File: src/rtl/score_keeper.sv
`default_nettype none
// ============================================================================
// Module      : score_keeper
// Description : Tetris score/level/line bookkeeping. The level multiplier is
//               applied by repeated saturating addition.
// Revision    : 1.0 - initial release
// ============================================================================
module score_keeper #(
  parameter int MAX_SCORE       = 9999,
  parameter int LINES_PER_LEVEL = 10,
  parameter int MAX_LEVEL       = 9
) (
  input  logic        clk,
  input  logic        rst_n,
  input  logic        newGame,
  input  logic        lineEvt,
  input  logic [2:0]  lineCount,
  input  logic        dropEvt,
  output logic [14:0] score,
  output logic [3:0]  level,
  output logic [9:0]  lines,
  output logic        busy
);

  localparam logic [15:0] c_max_score       = 16'(MAX_SCORE);
  localparam logic [10:0] c_max_lines       = 11'd999;
  localparam logic [7:0]  c_lines_per_level = 8'(LINES_PER_LEVEL);
  localparam logic [3:0]  c_max_level       = 4'(MAX_LEVEL);

  typedef enum logic [1:0] {
    S_IDLE   = 2'd0,
    S_ACCUM  = 2'd1,
    S_UPDATE = 2'd2
  } state_t;

  state_t      r_state;
  logic [10:0] r_base;
  logic [2:0]  r_count;
  logic [3:0]  r_iter;
  logic [7:0]  r_line_in_level;
  logic        r_drop_pending;

  logic        w_line_ok;
  logic [10:0] w_base;
  logic [15:0] w_sum_drop;
  logic [15:0] w_sum_base;
  logic [14:0] w_score_drop;
  logic [14:0] w_score_acc;
  logic [10:0] w_lines_sum;
  logic [9:0]  w_lines_next;
  logic [7:0]  w_lil_sum;
  logic [3:0]  w_level_inc;

  assign w_line_ok = lineEvt && (lineCount != 3'd0) && (lineCount <= 3'd4);

  always_comb begin
    w_base = 11'd0;
    case (lineCount)
      3'd1:    w_base = 11'd40;
      3'd2:    w_base = 11'd100;
      3'd3:    w_base = 11'd300;
      3'd4:    w_base = 11'd1200;
      default: w_base = 11'd0;
    endcase
  end

  // One bit of headroom on each sum so saturation can be detected before wrap
  assign w_sum_drop   = {1'b0, score} + 16'd1;
  assign w_sum_base   = {1'b0, score} + {5'd0, r_base};
  assign w_score_drop = (w_sum_drop > c_max_score) ? c_max_score[14:0] : w_sum_drop[14:0];
  assign w_score_acc  = (w_sum_base > c_max_score) ? c_max_score[14:0] : w_sum_base[14:0];

  assign w_lines_sum  = {1'b0, lines} + {8'd0, r_count};
  assign w_lines_next = (w_lines_sum > c_max_lines) ? c_max_lines[9:0] : w_lines_sum[9:0];
  assign w_lil_sum    = r_line_in_level + {5'd0, r_count};
  assign w_level_inc  = (level >= c_max_level) ? level : level + 4'd1;

  always_ff @(posedge clk or negedge rst_n) begin
    if (!rst_n) begin
      r_state         <= S_IDLE;
      r_base          <= 11'd0;
      r_count         <= 3'd0;
      r_iter          <= 4'd0;
      r_line_in_level <= 8'd0;
      r_drop_pending  <= 1'b0;
      score           <= 15'd0;
      level           <= 4'd0;
      lines           <= 10'd0;
      busy            <= 1'b0;
    end else if (newGame) begin
      r_state         <= S_IDLE;
      r_line_in_level <= 8'd0;
      r_drop_pending  <= 1'b0;
      score           <= 15'd0;
      level           <= 4'd0;
      lines           <= 10'd0;
      busy            <= 1'b0;
    end else begin
      case (r_state)
        S_IDLE: begin
          // A queued drop is served first; a fresh drop that cannot be served
          // this cycle takes the single pending slot.
          if (r_drop_pending || (dropEvt && !w_line_ok)) begin
            score <= w_score_drop;
          end
          r_drop_pending <= dropEvt && (w_line_ok || r_drop_pending);
          if (w_line_ok) begin
            r_base  <= w_base;
            r_count <= lineCount;
            r_iter  <= level + 4'd1;
            r_state <= S_ACCUM;
            busy    <= 1'b1;
          end
        end

        S_ACCUM: begin
          score  <= w_score_acc;
          r_iter <= r_iter - 4'd1;
          if (r_iter == 4'd1) begin
            r_state <= S_UPDATE;
          end
          if (dropEvt) begin
            r_drop_pending <= 1'b1;
          end
        end

        S_UPDATE: begin
          lines <= w_lines_next;
          if (w_lil_sum >= c_lines_per_level) begin
            r_line_in_level <= w_lil_sum - c_lines_per_level;
            level           <= w_level_inc;
          end else begin
            r_line_in_level <= w_lil_sum;
          end
          if (dropEvt) begin
            r_drop_pending <= 1'b1;
          end
          r_state <= S_IDLE;
          busy    <= 1'b0;
        end

        default: begin
          r_state <= S_IDLE;
          busy    <= 1'b0;
        end
      endcase
    end
  end

endmodule
`default_nettype wire
File: config.mk
export PLATFORM = asap7
export DESIGN_NAME = score_keeper
export DESIGN_NICKNAME = d
export VERILOG_FILES = /design/src/rtl/score_keeper.sv
export SDC_FILE = /design/constraint.sdc
export NUM_CORES = 1
export LEC_CHECK = 0
export ABC_AREA = 1
export BUFFER_PORTS_ARGS = -buffer_cell BUFx2_ASAP7_75t_R
export CAP_MARGIN = 20
export CORE_UTILIZATION = 50
export CORNER = BC
export CTS_CLUSTER_SIZE = 20
export DETAILED_ROUTE_END_ITERATION = 8
export GPL_TIMING_DRIVEN = 0
export PLACE_DENSITY = 0.7
export SLEW_MARGIN = 20
export SYNTH_ARGS = -nofsm -noshare
export SYNTH_HDL_FRONTEND = slang
export SYNTH_SLANG_ARGS = --single-unit
File: constraint.sdc
# times in ps, capacitances in fF
create_clock -name clk -period 490 [get_ports clk]
set_input_delay 49 -clock clk [delete_from_list [all_inputs] [get_ports clk]]
set_output_delay 49 -clock clk [all_outputs]
set_load 2 [all_outputs]
======== Word-level counts from Yosys, hierarchy flattened ========
Cells that the tools add are included.
cells by class
  equality and inequality tests ........... 14
  magnitude comparators ................... 6
  add/subtract/negate cells ............... 7
  bitwise logic cells ..................... 1
  mux-type cells .......................... 28
  reduce and logical (&&, ||, !) cells .... 22
operators with widths
  kind                                                                number
  two-way mux 15 bit                                                  4
  one-hot mux 11 bit (4 select lines)                                 1
  greater-than comparator 16 x 14 -> 1 bit (second input constant)    2
  two-way mux 10 bit                                                  3
  one-hot mux 15 bit (2 select lines)                                 1
  two-way mux 8 bit                                                   3
  two-way mux 4 bit                                                   5
  adder 15 x 1 -> 16 bit (second input constant)                      1
  adder 15 x 11 -> 16 bit                                             1
  adder 10 x 3 -> 11 bit                                              1
  greater-than comparator 11 x 10 -> 1 bit (second input constant)    1
  != test 3 bit (second input constant)                               3
  AND reduction 3 bit                                                 3
  nonzero test 3 bit                                                  3
  adder 8 x 3 -> 8 bit                                                1
  greater-or-equal comparator 8 x 4 -> 1 bit (second input constant)  1
  one-hot mux 4 bit (2 select lines)                                  1
  AND reduction 2 bit                                                 4
  subtractor 8 x 4 -> 8 bit (second input constant)                   1
  equality test 3 x 2 -> 1 bit (second input constant)                2
  two-way mux 2 bit                                                   3
  != test 2 bit (second input constant)                               3
  nonzero test 2 bit                                                  3
  adder 4 x 1 -> 4 bit (second input constant)                        1
  18 further kinds                                                    26
word-level totals
  flip-flop bits (word level) ............. 59

======== Depth between registers and ports, before layout ========
Gate-level depths: netlist of run 1.
  depth after elaboration ................. 9
  depth in mapped cells ................... 18

======== Least setup slack after synthesis of run 1 ========
OpenSTA, ideal clock, no wires.
  path kind ............................... flip-flop to flip-flop
  from .................................... register r_count[0]
  to ...................................... register level[2]
  setup slack ............................. 161.3 ps
  stages on the path, launching flop included .. 19
  setup time .............................. 15.0 ps
  data arrival time ....................... 313.7 ps
  cells stage by stage .................... DFFASRHQNx1 -> INVx1 -> NAND2x1 -> FAx1 -> INVx1 -> FAx1 -> OR2x2 -> AND2x2 -> INVx1 -> OA21x2 -> NAND2x1 -> NOR2x1 -> INVx1 -> OR2x2 -> BUFx2 -> NAND2x1 -> NAND2x1 -> INVx1 -> AO32x1
between the ends
  word-level cells in the longest chain between the ends .. 4
RTL lines
  what                                        RTL line  text
  start, declared                             38        logic [2:0] r_count;
  start signal, assigned                      109       r_count <= lineCount;
  adder 8 x 3 -> 8 bit                        75        assign w_lil_sum = r_line_in_level + {5'd0, r_count};
  greater-or-equal comparator 8 x 4 -> 1 bit  129       if (w_lil_sum >= c_lines_per_level) begin
  nonzero test 2 bit (no source line)         n/a
  AND reduction 3 bit (no source line)        n/a
  end signal, assigned                        131       level <= w_level_inc;
  end, declared                               20        output logic [3:0] level,
No other way between the ends.
A chain may end at the register's enable or synchronous reset.

======== Worst setup path in the final report of run 1 ========
Same ends and word-level chain as after synthesis.

==> reports/metrics.yaml, run 1 <==
outcome: "completed"
clk_path_buf_depth: 2
start_kind: "flip-flop"
comb_power_share_pct: 57.4
cts_resized: 0
crit_family: "simple AND/OR/NAND/NOR gates"
period_share_pct: 73.5
drv_slew: 0
slowest_delay_ps: 48
ff2ff_path_depth: 18
root_buffer: "BUFx4"
ys_top_cells_by_area: "DFFASRHQNx1 (32%), NAND2x1 (7.8%), OAI21x1 (5.9%)"
drt_wl_total_um: 1150
finalHoldViolCount: 0
coreArea_um2: 124
h-tree-depth: 2
drt_iter0_markers: 92
power_density_nw_per_um2: 8610
synth_top_area_share_pct: 31.9
crit_type: "reg -> reg"
seqPwrFrac_pct: 28.3
end_kind: "flip-flop"
async_flop_share_pct: 100
finalPower_mw: 0.612
p_int_mw: 0.320
layout-drive-gt1-share_pct: 25.5
p_sw_share_pct: 47.6
maxSlewHeadroom_pct: 43.4
leakagePower_nw: 38.3
antenna_cells: 0
num_rows: 41
clkPwrFrac_pct: 14.3
avgSynthCellArea_um2: 0.127
setup_viol: 0
skew_ps: 2.42
clk_pin_slew_ps: 21
grtUsageTotal_pct: 8.32
dp_hpwl_um: 934
synth_common_cells: "INVx1 (85), NAND2x1 (56), DFFASRHQNx1 (53)"
numClockSinks: 53
path_buf_inv: 6
fmax_ghz: 2.78
portBuffers: 35
yosysSeqAreaShare_pct: 31.9
drc: 0
yosys.cell_types.count: 38
ys.flop_type: "DFFASRHQNx1"
cp.arrival_ps: 391
cp.depth: 18
crit_top_cell: "INVx1"
synth_area_um2: 63.1
grt_pass1_wl_um: 1940
setup_ws_ps: 130
die_y_um: 13.2
drv_cap: 0
numCtsBuffers: 5
num_vias: 4377
vdd_ir_drop_max_v: 0.00406
avgRoutedWirePerCell_um: 1.70
synth-seq-cells: 53
yosys.area.top_type: "DFFASRHQNx1"
overflow: 0
yosysWarnings: 1
setup_tns_ps: 0
tightest_slew_ps: 181
nets: 605
path_cells: "INVx1 -> NAND2x1 -> FAx1 -> INVx1 -> FAx1 -> OR2x2 -> AND2x2 -> INVx1 -> OA21x2 -> NAND2x1 -> NOR2x1 -> INVx1 -> OR2x2 -> BUFx2 -> NAND2x1 -> NAND2x1 -> INVx1 -> AO32x1"
worstHoldPathCells: 2
switchingPower_mw: 0.291
post-cts-setup-buffer-count: 0
place_congestion: 0.545
synthCells: 498
viasPerCell: 6.49
cp.required_ps: 521
ant_nets: 0
area_growth_pct: 12.6
place_inst: 667
first_pass_iters: 4
grt_pass1_vias: 4146
die-width_um: 13.2
die_area_um2: 175
clkLatencyLatePin_ps: 44
timing.final.crit_period_ps: 360
hold_path_class: "in -> reg"
grt_max_degree: 54
slowest_stage: "DFFASRHQNx1"
synth_most_common_cell: "INVx1"
place_ws_ps: 138
num_io_pins: 38
cts_tree: "done"
crit_path_max_fanout: 8
rsz0062_at_grt: "false"
instances_no_fill: 674
ctsHoldBuffers: 0
initial_core_util_pct: 51.0
==> power groups by stage <==
stage	Sequential [mW]	Combinational (mW)	Clock, mW
floorplan	0.174	0.309	0
global placement	0.177	0.347	0
detailed placement	0.177	0.351	0
CTS	0.173	0.352	0.0881
global route	0.175	0.368	0.0937
finish	0.173	0.351	0.0876
==> path summary, 6_finish.rpt <==
check                                endpoint               start  slack, ps
hold / removal                 r_drop_pending             newGame         18
hold reg to reg            r_line_in_level[1]  r_line_in_level[1]         46
min in group asynchronous            lines[4]               rst_n         33
setup / recovery                     level[2]          r_count[0]        130
max in group asynchronous           r_iter[1]               rst_n        417
setup reg to reg                     level[2]          r_count[0]        130
==> through the flow <==
stage | utilization, % | hold slack (ps) | area [µm²]
after global routing | 57.4 | 17.1 | 71.0
after CTS | 57.4 | 17.0 | 71.0
after global placement | 56.8 | 45.2 | 70.3
final | 57.4 | 18.0 | 71.0
after detailed placement | 56.8 | 45.0 | 70.3
after floorplan | - | 32.1 | 65.3
==> per-layer routing <==
layer  wire, µm  part of all wire [%]  global-route usage (%)  vias up
M5           23                   2.0                    1.82        0
M4           85                   7.4                    1.71       27
M1            -                     -                       -     1703
M7            0                     0                       0        -
M2          438                    38                    19.2     2441
M6            0                     0                       0        0
M3          598                    52                    17.7      206
==> placed cells by master, fill, tap and decap left out, drive strengths merged, types with 15 or more instances in the layout <==
master     synthesis  layout
AOI21             27      27
NAND2             62      62
NOR2              48      48
TIEHI              1      53
BUF               14      56
XOR2              26      26
AO21              33      33
INV               95      95
OAI21             32      32
DFFASRHQN         53      53
AO32              15      15
AND2              22      22
==> sequential cells by signal, summed over array words and instances, names as in the netlist <==
| register | cells |
|---|---|
| r_line_in_level | 8 |
| r_count | 3 |
| r_state | 2 |
| r_iter | 4 |
| busy | 1 |
| level | 4 |
| lines | 10 |
| r_drop_pending | 1 |
| score | 14 |
| r_base | 6 |
==> logic make-up (layout without fill, tap and decap cells) <==
kind of cell / Yosys count / after routing / synth area share (%)
adder cells (fa/ha/maj): 7 / 7 / 2.03
AND/OR/NAND/NOR: 160 / 160 / 24.8
flip-flops: 53 / 53 / 31.9
other: 2 / 54 / 0.139
AO/OA/AOI/OAI: 133 / 133 / 23.4
XOR/XNOR: 34 / 34 / 8.76
buffers and inverters: 109 / 151 / 8.99
==> layout make-up <==
| cell class | count | area, µm² |
|---|---|---|
| Sequential cell | 53 | 20.1 |
| Fill cell | 709 | 52.7 |
| Clock buffer | 7 | 0.758 |
| Multi-Input combinational cell | 334 | 37.2 |
| Inverter | 95 | 4.37 |
| Timing Repair Buffer | 35 | 2.55 |
| Buffer | 14 | 1.30 |
| Tap cell | 82 | 2.39 |
| Tie cell | 54 | 2.36 |
Power figures use the tool's default switching activity.
==> inputs of run 2 (changes only) <==
Settings changed: PLACE_DENSITY 0.7 to 0.73.
Clock period 490 ps to 300 ps, I/O delays scaled along.
==> reports/metrics.yaml, run 2 (synthesized netlist as in run 1, its figures left out) <==
outcome: "complete, but fails checks"
violations: "negative setup slack"
hp-start: "lineCount[0]"
cp.required_ps: 331  # -190 ps
finalPower_mw: 1.02  # +67%
r2r-end: "level[1]"
numClockSinks: 53  # unchanged
maxSlewHeadroom_pct: 44.6  # +1.2 points
drv_cap: 0  # unchanged
leakagePower_nw: 41.0  # +7.1%
first_pass_iters: 3  # -1
min_to: "r_base[6]"
p_sw_share_pct: 46.9  # -0.69 points
reg2reg_from: "r_count[0]"
grtUsageTotal_pct: 8.43  # +0.12 points
power_density_nw_per_um2: 13900  # +62%
ff2ff_path_depth: 17  # -1
start_kind: "flip-flop"
crit_path_max_fanout: 6  # -2
end_kind: "flip-flop"
drc: 0  # unchanged
worstHoldPathCells: 3  # +1
final_common_cell: "INVx1"
final.fill_count: 703  # -0.85%
post_dp_cell_area_um2: 70.7  # +0.56%
clk_pin_slew_ps: 22  # about the same
drv_slew: 0  # unchanged
avgRoutedWirePerCell_um: 1.71  # +0.66%
crit_type: "reg -> reg"
biggestRegsByFlops: "score (14), lines (10), r_line_in_level (8)"
timing.hold.ws_ps: 5.69  # -12.3 ps
final_util_pct: 59.3  # +1.8 points
clk_path_buf_depth: 2  # unchanged
num_rows: 41  # unchanged
viasPerCell: 6.35  # -2.3%
skew_ps: 3.72  # +1.30 ps
timing.final.crit_period_ps: 315  # -45.7 ps
vdd_ir_drop_max_v: 0.00692  # +70%
grt_pass1_wl_um: 1970  # +1.2%
drt_iter0_markers: 81  # -12%
fmax_ghz: 3.18  # +15%
largest_register_ffs: 14  # unchanged
seqPwrFrac_pct: 27.4  # -0.9 points
rsz0062_at_grt: "true"
num_io_pins: 38  # unchanged
place_ws_ps: -28.5  # -166 ps
die-width_um: 13.2  # unchanged
reg2reg_slack_ps: -15  # -144 ps
antenna_cells: 0  # unchanged
clkPwrFrac_pct: 13.7  # -0.6 points
final_cell_mix: "INVx1 (81), DFFASRHQNx1 (53), TIEHIx1 (53)"
area_growth_pct: 16.3
coreArea_um2: 124  # unchanged
numCtsBuffers: 5  # unchanged
cp.arrival_ps: 346  # -46 ps
cts_tree: "done"
h-tree-depth: 2  # unchanged
switchingPower_mw: 0.480  # +65%
place_congestion: 0.532  # -2.4%
tightest_slew_ps: 177  # -3.88 ps
initial_core_util_pct: 51.0  # unchanged
regMostFlops: "score"
portBuffers: 35  # unchanged
overflow: 0  # unchanged
dp_hpwl_um: 930  # -0.46%
final_area_um2: 73.3  # +3.2%
num_vias: 4398  # +0.48%
setup_viol: 6  # +6
die_y_um: 13.2  # unchanged
setup_ws_ps: -14.5  # -144 ps
period_share_pct: 105  # +31 points
nets: 624  # +3.1%
finalHoldViolCount: 0  # unchanged
die_area_um2: 175  # unchanged
root_buffer: "BUFx4"
drt_wl_total_um: 1190  # +3.5%
ant_nets: 0  # unchanged
comb_power_share_pct: 58.9  # +1.5 points
layout-drive-gt1-share_pct: 29.3  # +3.8 points
hold_path_class: "in -> reg"
grt_pass1_vias: 4285  # +3.4%
grt_max_degree: 54  # unchanged
clkLatencyLatePin_ps: 45  # about the same
p_int_mw: 0.542  # +69%
## run 2: worst max-delay path, stage by stage (launching register included)
cell	delay, ps
DFFASRHQNx1	49
INVx2	14
NAND2x2	9
FAx1	16
INVx1	14
FAx1	44
OR2x2	23
AND2x4	15
INVx2	5
OA21x2	20
NAND2x2	8
NOR2x1	7
INVx1	8
OR2x6	23
NAND2x2	8
NAND2x1	8
INVx2	9
AO32x1	18
## run 2: repair_timing
action / CTS / global route
setup buffers: 10 / 8
hold buffers: 2 / 0
pin swaps: 6 / 9
endpoints found under the hold margin: 2 / 0
endpoints found under the setup margin: 25 / 20
resized for setup: 2 / 6
## run 2: routing by layer
layer / vias up / wire, µm / global-route usage [%]
M7: - / 0 / 0
M6: 0 / 0 / 0
M1: 1744 / - / -
M2: 2446 / 445 / 18.7
M4: 23 / 82 / 2.02
M3: 185 / 635 / 18.5
M5: 0 / 21 / 1.77
## run 2: worst max path at each step
stage                from        to  slack [ps]  depth (start not counted)
2_1_floorplan  r_count[0]  level[2]         -10                         18
3_3_place_gp   r_count[0]  level[2]         -24                         18
3_5_place_dp   r_count[0]  level[1]         -29                         18
4_1_cts        r_count[0]  level[1]         -14                         17
5_1_grt        r_count[0]  level[1]         -26                         17
6_report       r_count[0]  level[1]         -15                         17
## run 2: area by class of cell
type                            count  area (µm²)  share of cell area (%)
Tie cell                           54        2.36                    3.22
Multi-Input combinational cell    334        37.8                    51.5
Sequential cell                    53        20.1                    27.4
Clock buffer                        7       0.758                    1.03
Inverter                           95        4.46                    6.08
Buffer                             13        1.22                    1.67
Tap cell                           82        2.39                    3.26
Timing Repair Buffer               55        4.27                    5.83
## run 2: metrics by stage
step	cells	TNS, ps
6_report	693	-79.9
5_1_grt	693	-231
4_1_cts	685	-60.6
3_5_place_dp	667	-271
3_3_place_gp	667	-203
2_1_floorplan	550	-43.1
## run 2: power groups by stage
stage	Sequential (mW)	Clock, mW	Combinational [mW]
2_1_floorplan	0.284	0	0.508
3_3_place_gp	0.288	0	0.570
3_5_place_dp	0.289	0	0.577
4_1_cts	0.280	0.145	0.595
5_1_grt	0.283	0.151	0.630
6_report	0.279	0.140	0.602
==> inputs of run 3 (changes only) <==
Settings changed: ABC_AREA 1 to default, SLEW_MARGIN 20 to 5.
==> reports/metrics.yaml, run 3 <==
outcome: "complete, but fails checks"
violations: "negative setup slack"
maxSlewHeadroom_pct: 42.3  # -2.3 points
place_congestion: 0.558  # +4.9%
slowest_delay_ps: 49  # about the same
viasPerCell: 6.81  # +7.3%
gr-usage-m4_pct: 1.65  # -0.37 points
drt_iter0_markers: 85  # +4.9%
crit_path_max_fanout: 5  # -1
setup_tns_ps: -221  # -141 ps
drv_slew: 0  # unchanged
grtUsageTotal_pct: 8.56  # +0.13 points
nets: 557  # -11%
coreArea_um2: 111  # -9.9%
num_rows: 39  # -4.9%
cp.arrival_ps: 355  # +9 ps
async_flop_share_pct: 100  # unchanged
yosysSeqAreaShare_pct: 35.5  # +3.7 points
avgSynthCellArea_um2: 0.135  # +6.6%
root_buffer: "BUFx2"
yosys.area.top_type: "DFFASRHQNx1"
final_common_cell: "BUFx2"
ys.flop_type: "DFFASRHQNx1"
clkLatencyLatePin_ps: 44  # about the same
synth_compound_area_share_pct: 25.7  # +2.3 points
synthCells: 419  # -16%
synth-seq-cells: 53  # unchanged
yosys.cell_types.count: 41  # +7.9%
grt_busiest_layer: "M3"
largest_register_ffs: 14  # unchanged
clk_path_buf_depth: 2  # unchanged
min_to: "r_base[6]"
synthAdderAreaFrac_pct: 2.50  # +0.47 points
path_buf_inv: 1  # -4
ys_top_cells_by_area: "DFFASRHQNx1 (36%), AO21x1 (5.1%), NAND2x1 (4.3%)"
overflow: 0  # unchanged
yosysWarnings: 1  # unchanged
cts_tree: "done"
leakagePower_nw: 38.6  # -5.9%
num_vias: 4241  # -3.6%
ff2ff_path_depth: 13  # -4
numCtsBuffers: 5  # unchanged
synth_comb_area_leader: "compound AO/OA/AOI/OAI gates"
grt_use_m2_pct: 18.3  # -0.36 points
drc: 0  # unchanged
timing.final.crit_period_ps: 323  # +8.66 ps
synth-simple-area-share_pct: 19.7  # -5.1 points
use_m3_pct: 19.5  # +1.0 points
cp.required_ps: 331  # about the same
num_io_pins: 38  # unchanged
power_density_nw_per_um2: 13500  # -3.4%
synth_top_area_share_pct: 35.5  # +3.7 points
multi_input_area_um2: 32.2  # -15%
layout-drive-gt1-share_pct: 36.0  # +6.7 points
first_pass_iters: 4  # +1
tightest_slew_ps: 185  # +7.33 ps
grt_max_degree: 54  # unchanged
h-tree-depth: 2  # unchanged
numClockSinks: 53  # unchanged
ant_nets: 0  # unchanged
grt_pass1_wl_um: 1830  # -7.2%
final.fill_count: 607  # -14%
rsz0062_at_grt: "true"
timing.hold.ws_ps: 2.46  # -3.23 ps
synth_common_cells: "DFFASRHQNx1 (53), INVx1 (53), AO21x1 (33)"
avgRoutedWirePerCell_um: 1.80  # +5.5%
drt_wl_total_um: 1120  # -5.1%
hold_path_class: "in -> reg"
crit_type: "reg -> reg"
setup_ws_ps: -23.2  # -8.66 ps
die_y_um: 12.6  # -4.5%
die-width_um: 12.6  # -4.5%
end_kind: "flip-flop"
worstHoldPathCells: 3  # unchanged
synth_area_um2: 56.6  # -10%
dp_hpwl_um: 813  # -13%
hp-start: "lineCount[0]"
area_growth_pct: 19.8
grt_pass1_vias: 3983  # -7.0%
synth-xor-area-share_pct: 8.37  # -0.39 points
skew_ps: 5.56  # +1.83 ps
clk_pin_slew_ps: 35  # +13 ps
initial_core_util_pct: 50.8  # -0.20 points
portBuffers: 35  # unchanged
setup_viol: 17  # +11
crit_family: "compound AO/OA/AOI/OAI gates"
start_kind: "flip-flop"
ctsHoldBuffers: 0  # -2
final_cell_mix: "BUFx2 (55), INVx1 (53), DFFASRHQNx1 (53), TIEHIx1 (53), AO21x1 (33)"
drv_cap: 0  # unchanged
reg2reg_slack_ps: -23  # -9 ps
register_area_um2: 20.1  # unchanged
biggestRegsByFlops: "score (14), lines (10), r_line_in_level (8)"
critPathLaunch: "score[2]"
finalHoldViolCount: 0  # unchanged
reg2reg_from: "score[2]"
vdd_ir_drop_max_v: 0.00658  # -4.8%
path_cells: "OR2x2 -> FAx1 -> XNOR2x2 -> OAI22x1 -> AO21x1 -> OR4x1 -> OA211x2 -> AOI211x1 -> OA21x2 -> OA211x2 -> BUFx6f -> AO221x1 -> OA21x2"
fmax_ghz: 3.09  # -2.7%
die_area_um2: 160  # -8.8%
slowest_stage: "DFFASRHQNx1"
regMostFlops: "score"
r2r-end: "score[4]"
antenna_cells: 0  # unchanged
period_share_pct: 108  # +2.9 points
run 3: cell types whose count changed after synthesis, sizes merged, moves of 7 or more:
cell	before	now
NAND2	62	28
OR3	0	23
INV	95	54
OAI21	32	19
AOI21	27	9
OR2	3	18
OR4	2	10
OA21	10	17
NOR2	48	18
XNOR2	8	21
XOR2	26	8
AND2	22	14
BUF	14	23
run 3: cell type report:
type	count	share of cell area, %
Buffer	23	3.20
Tap cell	78	3.35
Timing Repair Buffer	66	7.93
Inverter	54	3.50
Sequential cell	53	29.6
Multi-Input combinational cell	287	47.5
Tie cell	54	3.48
Clock buffer	8	1.40
run 3: worst max path at each step:
| stage | end | cells after the start |
|---|---|---|
| final | score[4] | 13 |
| after global routing | level[2] | 14 |
| after CTS | score[11] | 13 |
| after detailed placement | level[2] | 13 |
| after global placement | level[2] | 13 |
| after floorplan | level[2] | 13 |
run 3: stage by stage:
stage | total power [mW] | cell area (µm²) | utilization [%] | setup WS (ps) | cells
3_5_place_dp | 0.705 | 63.9 | 57.4 | -67.6 | 584
3_3_place_gp | 0.700 | 63.9 | 57.4 | -64.6 | 584
6_report | 0.913 | 67.8 | 60.8 | -23.2 | 623
5_1_grt | 0.944 | 67.8 | 60.8 | -32.2 | 623
2_1_floorplan | 0.645 | 59.1 | - | -47.8 | 471
4_1_cts | 0.905 | 67.1 | 60.2 | -21.9 | 616
run 3: per-layer routing:
layer	wire, µm	vias up	part of all wire, %
M1	-	1614	-
M5	24	0	2.1
M2	399	2387	35
M3	621	210	55
M4	79	30	7.0
M7	0	-	0
M6	0	0	0
run 3: timing repair:
| action | CTS | global route |
|---|---|---|
| gates resized for setup | 3 | 4 |
| setup buffers | 23 | 9 |
| endpoints found under the setup margin | 22 | 21 |
| pin swaps | 16 | 23 |
| gates cloned | 1 | 0 |
run 3: power by group:
part | leakage (nW) | internal, mW | switching (mW)
sequential | 5.57 | 0.225 | 0.0303
clock | 0.750 | 0.0757 | 0.0860
combinational | 32.3 | 0.254 | 0.242
run 3: logic make-up after synthesis:
| kind of cell | after synthesis |
|---|---|
| AND/OR/NAND/NOR | 124 |
| other | 2 |
| flip-flops | 53 |
| AO/OA/AOI/OAI | 126 |
| XOR/XNOR | 29 |
| buffers and inverters | 77 |
| adder cells (fa/ha/maj) | 8 |
run 3: worst min-delay path, stage by stage:
cell	delay, ps
BUFx2	13
OR3x1	13
OAI21x1	5
